## src/rtl/rl_ram_arb.sv

```systemverilog
// rl_ram_arb: two-port arbiter in front of a single-port synchronous RAM.
//
// Each requester presents a word address, write flag, byte enables and write
// data. At most one requester is granted per cycle. The grant is combinational
// from the request inputs and the last-grant register. The granted transfer
// drives the RAM directly. Its response (rvalid, plus rdata for reads) comes
// back on the same port exactly one cycle later. A new grant may be issued in
// the same cycle as a response, so one requester alone gets one transfer per
// cycle.
//
// Configuration:
//   RL_RAM_ARB_RR_EN  defined   -> contention is round-robin (the port opposite
//                                  to the last granted one wins)
//                     undefined -> contention is fixed priority (port 0 wins)
//
// Parameters:
//   ABITS  RAM word-address width
//   DBITS  RAM data width
//   BBITS  byte-enable width, derived as (DBITS+7)/8
//
// Ports:
//   clk_i, rst_ni                   clock, asynchronous active-low reset
//   req<n>_i                        request from requester n
//   addr<n>_i, we<n>_i, be<n>_i     address, write flag, byte enables
//   wdata<n>_i                      write data
//   gnt<n>_o                        transfer of requester n accepted this cycle
//   rvalid<n>_o                     response for requester n (one cycle after grant)
//   rdata<n>_o                      read data while rvalid<n>_o after a read, else 0
//   ram_addr_o, ram_we_o, ram_be_o  RAM address, write enable, byte enables
//   ram_din_o                       RAM write data
//   ram_dout_i                      RAM read data, valid one cycle after address

module rl_ram_arb #(
    parameter int unsigned ABITS = 10,
    parameter int unsigned DBITS = 32,
    localparam int unsigned BBITS = (DBITS + 7) / 8
) (
    input  logic             clk_i,
    input  logic             rst_ni,

    input  logic             req0_i,
    input  logic [ABITS-1:0] addr0_i,
    input  logic             we0_i,
    input  logic [BBITS-1:0] be0_i,
    input  logic [DBITS-1:0] wdata0_i,
    output logic             gnt0_o,
    output logic             rvalid0_o,
    output logic [DBITS-1:0] rdata0_o,

    input  logic             req1_i,
    input  logic [ABITS-1:0] addr1_i,
    input  logic             we1_i,
    input  logic [BBITS-1:0] be1_i,
    input  logic [DBITS-1:0] wdata1_i,
    output logic             gnt1_o,
    output logic             rvalid1_o,
    output logic [DBITS-1:0] rdata1_o,

    output logic [ABITS-1:0] ram_addr_o,
    output logic             ram_we_o,
    output logic [BBITS-1:0] ram_be_o,
    output logic [DBITS-1:0] ram_din_o,
    input  logic [DBITS-1:0] ram_dout_i
);

    logic             last_q;     // port of the most recent granted transfer
    logic             rvalid0_q;
    logic             rvalid1_q;
    logic             rd_q;       // the outstanding response belongs to a read
    logic             win0;       // port 0 wins when both request
    logic             gnt0;
    logic             gnt1;
    logic             ram_we;
    logic [BBITS-1:0] be_sel;

`ifdef RL_RAM_ARB_RR_EN
    // last_q == 1 means port 1 went last, so it is port 0's turn.
    assign win0 = last_q;
`else
    assign win0 = 1'b1;
    // last_q is still tracked but plays no part in fixed-priority arbitration.
    logic unused_last;
    assign unused_last = last_q;
`endif

    // Gating with rst_ni keeps grants (and thus RAM writes) off during reset.
    assign gnt0 = rst_ni & req0_i & (~req1_i | win0);
    assign gnt1 = rst_ni & req1_i & (~req0_i | ~win0);

    assign gnt0_o = gnt0;
    assign gnt1_o = gnt1;

    // RAM side: port 0 fields are the idle default.
    always_comb begin
        ram_addr_o = addr0_i;
        ram_din_o  = wdata0_i;
        be_sel     = be0_i;
        ram_we     = 1'b0;
        if (gnt1) begin
            ram_addr_o = addr1_i;
            ram_din_o  = wdata1_i;
            be_sel     = be1_i;
            ram_we     = we1_i;
        end else if (gnt0) begin
            ram_we     = we0_i;
        end
        ram_we_o = ram_we;
        ram_be_o = ram_we ? be_sel : '0;
    end

    // Response tracking. A pending response is dropped by reset.
    always_ff @(posedge clk_i or negedge rst_ni) begin
        if (!rst_ni) begin
            last_q    <= 1'b1;
            rvalid0_q <= 1'b0;
            rvalid1_q <= 1'b0;
            rd_q      <= 1'b0;
        end else begin
            rvalid0_q <= gnt0;
            rvalid1_q <= gnt1;
            rd_q      <= (gnt0 | gnt1) & ~ram_we;
            if (gnt0) begin
                last_q <= 1'b0;
            end else if (gnt1) begin
                last_q <= 1'b1;
            end
        end
    end

    assign rvalid0_o = rvalid0_q;
    assign rvalid1_o = rvalid1_q;

    // RAM read data arrives one cycle after the address, aligned with rvalid.
    assign rdata0_o = (rvalid0_q & rd_q) ? ram_dout_i : '0;
    assign rdata1_o = (rvalid1_q & rd_q) ? ram_dout_i : '0;

endmodule

```

## config.mk

```make
export PLATFORM = asap7
export DESIGN_NAME = rl_ram_arb
export DESIGN_NICKNAME = d
export VERILOG_FILES = /design/src/rtl/rl_ram_arb.sv
export SDC_FILE = /design/constraint.sdc
export NUM_CORES = 1
export LEC_CHECK = 0
export BUFFER_PORTS_ARGS = -buffer_cell BUFx2_ASAP7_75t_R
export CAP_MARGIN = 10
export CORE_ASPECT_RATIO = 0.7
export CORE_MARGIN = 1
export CORE_UTILIZATION = 34
export CORNER = TC
export CTS_CLUSTER_DIAMETER = 50
export DETAILED_ROUTE_END_ITERATION = 6
export GPL_TIMING_DRIVEN = 0
export PLACE_DENSITY = 0.94
export SLEW_MARGIN = 20
export SYNTH_ARGS = -nofsm -noshare
export SYNTH_HDL_FRONTEND = slang
export SYNTH_SLANG_ARGS = --single-unit
```

## constraint.sdc

```tcl
# times in ps, capacitances in fF
create_clock -name clk_i -period 490 [get_ports clk_i]
set_input_delay 98 -clock clk_i [delete_from_list [all_inputs] [get_ports clk_i]]
set_output_delay 98 -clock clk_i [all_outputs]
set_load 2 [all_outputs]
```

# Word level (Yosys, flattened, before mapping)
# Index checks and enable logic that the tools add are counted.
# W data, S select, Z words.
dict set report op_classes {
  addsub 0
  mul 0
  div 0
  n_lt_le_gt_ge 0
  eq_ne 0
  shifts 0
  n_mux 8
  bitwise 9
  n_reduce_logical 0
}
# op n
set op_table {}
lappend op_table {{$mux W32} 3}
lappend op_table {{$mux W10} 1}
lappend op_table {{$mux W4} 2}
lappend op_table {{$and A1 B1 Y1} 6}
lappend op_table {{$mux W1} 2}
lappend op_table {{$not A1 Y1} 2}
lappend op_table {{$or A1 B1 Y1} 1}
dict set report word_totals {
  regBits 3
  latchBits 0
  ramBits 0
  mem_bits_ro 0
  inputBits 130
  word_cells 20
  mem_count 0
}

# Logic depth before layout (Yosys ltp)
dict set report logic_depth {
  ltp_word 5
  ltp_mapped 5
}

# Least setup slack after synthesis
# Ideal clock, no wire load.
dict set report synth_path {
  kind {input port to output port}
  startpoint {in rst_ni}
  endpoint {out ram_addr_o[0]}
  t_arrival_ps 221.5
  setup_slack_ps 170.5
  stages 5
  cell_sequence {BUFx6f -> INVx2 -> OR3x2 -> BUFx6f -> AO21x2}
}
dict set report synth_between {
  elab_chain_cells 3
}
# element line
set synth_lines {}
lappend synth_lines {{from (decl)} 39} ;# input logic rst_ni,
lappend synth_lines {{$and A1 B1 Y1 (2 in a row)} 88} ;# assign gnt1 = rst_ni & req1_i & (~req0_i | ~win0);
lappend synth_lines {{$mux W10} 99} ;# if (gnt1) begin
lappend synth_lines {{to (decl)} 59} ;# output logic [ABITS-1:0] ram_addr_o,
# No other way between the ends.

# Worst setup path after layout
dict set report layout_path {
  startpoint {in rst_ni}
  endpoint {out ram_addr_o[5]}
}
# The elaborated chain is that of the path after synthesis.

==> results.cfg <==
[detailed_routing]
routed_via_density = 6.104
detail_route.wirelength_mm = 1.011
via_count = 3064
first_pass_iters = 3
routed_wire_length_per_instance_um = 2.014
drt_iter0_drc = 79
route.antenna.remaining_nets = 0
drc = 0

[sta]
tightest_slew_ps = 40.50
setup-tns-final_ps = 0
report.final.setup_viol = 0
final-max-slew-violation-count = 0
report.final.hold_viol_count = 0
unrepaired_setup_endpoints_after_global_routing = no
remaining_max_slew_budget_at_the_tightest_pin = 0.8734
layout_worst_path_cycle_share = 0.7656
finalCriticalPeriod_ps = 375.2
max_freq_mhz = 2665

[critical_path]
critPathSlowestCell = OR3x2
timing.critical_path.from_type = input port
path_cells = BUFx2 > BUFx6f > INVx2 > OR3x2 > BUFx6f > AO21x2 > BUFx2
critical_path_depth = 7
critPathArrivalTime_ps = 277
slowest_delay_ps = 47
setup.worst_path.end_class = output pin
worst_ep_required_time_ps = 392
crit_buf_inv = 5
critical_path_class = input port to output pin
critPathMaxFanout = 10
crit_family = buffers and inverters

[die]
ioPinCount = 245
fp.coreArea_um2 = 56.67
floorplan.initialDensity = 0.3558
dieHeight_um = 8.443
fp.dieArea_um2 = 94.60
std_cell_rows = 23
die_width_um = 11.20

[cts]
cts_tree = done
cts-root-buf = BUFx2
cts.hold.buffers_added = 0
post-cts-setup-buffers = 0
clock_tree.buffer_depth = 2
clkSinkCount = 3
clk_pin_slew_ps = 10
numCtsBuffers = 3
cts_resized = 0
clock_tree.htree_level_count = 1

[pwr]
power.leakage_nw = 42.71
ir_worst_vdd_mv = 0.9213
pwr_cell_area_nw_per_um2 = 2119

[global_route]
grt-busiest-layer = M2
maximum_number_of_pins_on_one_net_before_global_route_repair = 11
total_routing_usage_gr = 0.1230
m4_usage = 0.05989
grt_overflow_total = 0
grt.m3_usage = 0.2297
grt_first_pass_wirelength_mm = 1.471
grt_pass1_vias = 3056
grt.m2_usage = 0.2393

[placement]
buffer_ports.inserted = 244
final_gp_congestion = 0.5608
place.detailed.hpwl_um = 928
placedCellCount = 498

[worst_hold_path]
timing.hold.worst.class = input port to asynchronous set/reset pin

[logic_synthesis]
avgSynthCellArea_um2 = 0.09788
postSynthRegisterBits = 3
synth-warning-count = 1
postSynthCellCount = 206
synth_area_um2 = 20.16
synth_seq_area_share = 0.05640
synth.lib_cells_used.distinct = 17

[cells_and_area]
most-common-layout-cells = 266 x BUFx2, 68 x AND2x2, 46 x AND4x1
final_common_cell = BUFx2
finish.net_count = 587
layoutNonFillerInstCount = 502
antenna_cells_inserted = 0
syn_to_final_growth_pct = 96.75
drive_above_1_share = 0.8596

[run_status]
outcome = complete, no violations

[run]
maxCapViolCount = 0
## stage by stage
stage	setup slack, ps	utilization	hold slack (ps)	total power [mW]	area, µm²
after floorplan	170.5	-	76.84	0.03857	20.25
after global placement	115.8	0.6949	93.08	0.07150	39.38
after detailed placement	114.5	0.6949	93.48	0.07238	39.38
after CTS	114.6	0.7000	55.48	0.08451	39.67
after global routing	107.7	0.7000	54.09	0.08750	39.67
final	114.8	0.7000	55.85	0.08407	39.67
## worst paths after layout
path	end	slack, ps	startpoint
max	ram_addr_o[5]	115	rst_ni
min	rd_q	56	rst_ni
max in group asynchronous	rvalid1_o	420	rst_ni
min in group clk_i	rd_q	96	req1_i
## power by group
part           switching (mW)  total, mW  internal [mW]  leakage (nW)
Sequential           0.000315    0.00568        0.00536         0.474
Combinational          0.0283     0.0664         0.0380          42.0
Clock                 0.00388     0.0120        0.00812         0.273
## routing by layer
| layer | share of wire | up-vias | wire [µm] |
|---|---|---|---|
| M7 | 0 | - | 0 |
| M4 | 0.17 | 150 | 173 |
| M3 | 0.40 | 309 | 408 |
| M5 | 0.13 | 0 | 130 |
| M2 | 0.30 | 1374 | 299 |
| M1 | - | 1231 | - |
| M6 | 0 | 0 | 0 |
## Yosys cell counts
cell | count | area (µm²)
AND2x2 | 68 | 5.949
AND4x1 | 46 | 4.695
AO21x2 | 39 | 3.980
BUFx2 | 18 | 1.312
BUFx6f | 5 | 0.7290
AO21x1 | 4 | 0.3499
INVx1 | 4 | 0.1750
OA211x2 | 4 | 0.4666
OA21x2 | 4 | 0.4082
BUFx3 | 3 | 0.2624
DFFASRHQNx1 | 3 | 1.137
INVx2 | 2 | 0.1166
NOR2x1 | 2 | 0.1750
AOI211x1 | 1 | 0.1750
NAND2x1 | 1 | 0.08748
OR3x2 | 1 | 0.1021
TIEHIx1 | 1 | 0.04374
## cells by family (layout without fill, tap and decap cells)
| logic type | after synthesis | count (layout) | share of synthesized area |
|---|---|---|---|
| compound gates | 52 | 52 | 0.2668 |
| flops | 3 | 3 | 0.05640 |
| other cells | 1 | 3 | 0.002169 |
| simple gates | 118 | 118 | 0.5459 |
| buf+inv | 32 | 280 | 0.1287 |
## flip-flops by register name (all words and copies together) (netlist names)
signal / cells
rd_q: 1
rvalid0_o: 1
rvalid1_o: 1
## layout make-up
class,count,area (µm²)
timing repair buffer,244,17.79
fill,340,17.00
multi-input combinational,170,16.39
buffer,26,2.304
tap,46,1.341
sequential,3,1.137
clock buffer,4,0.2916
inverter,6,0.2916
tie,3,0.1312
Power figures use the tool's default switching activity.
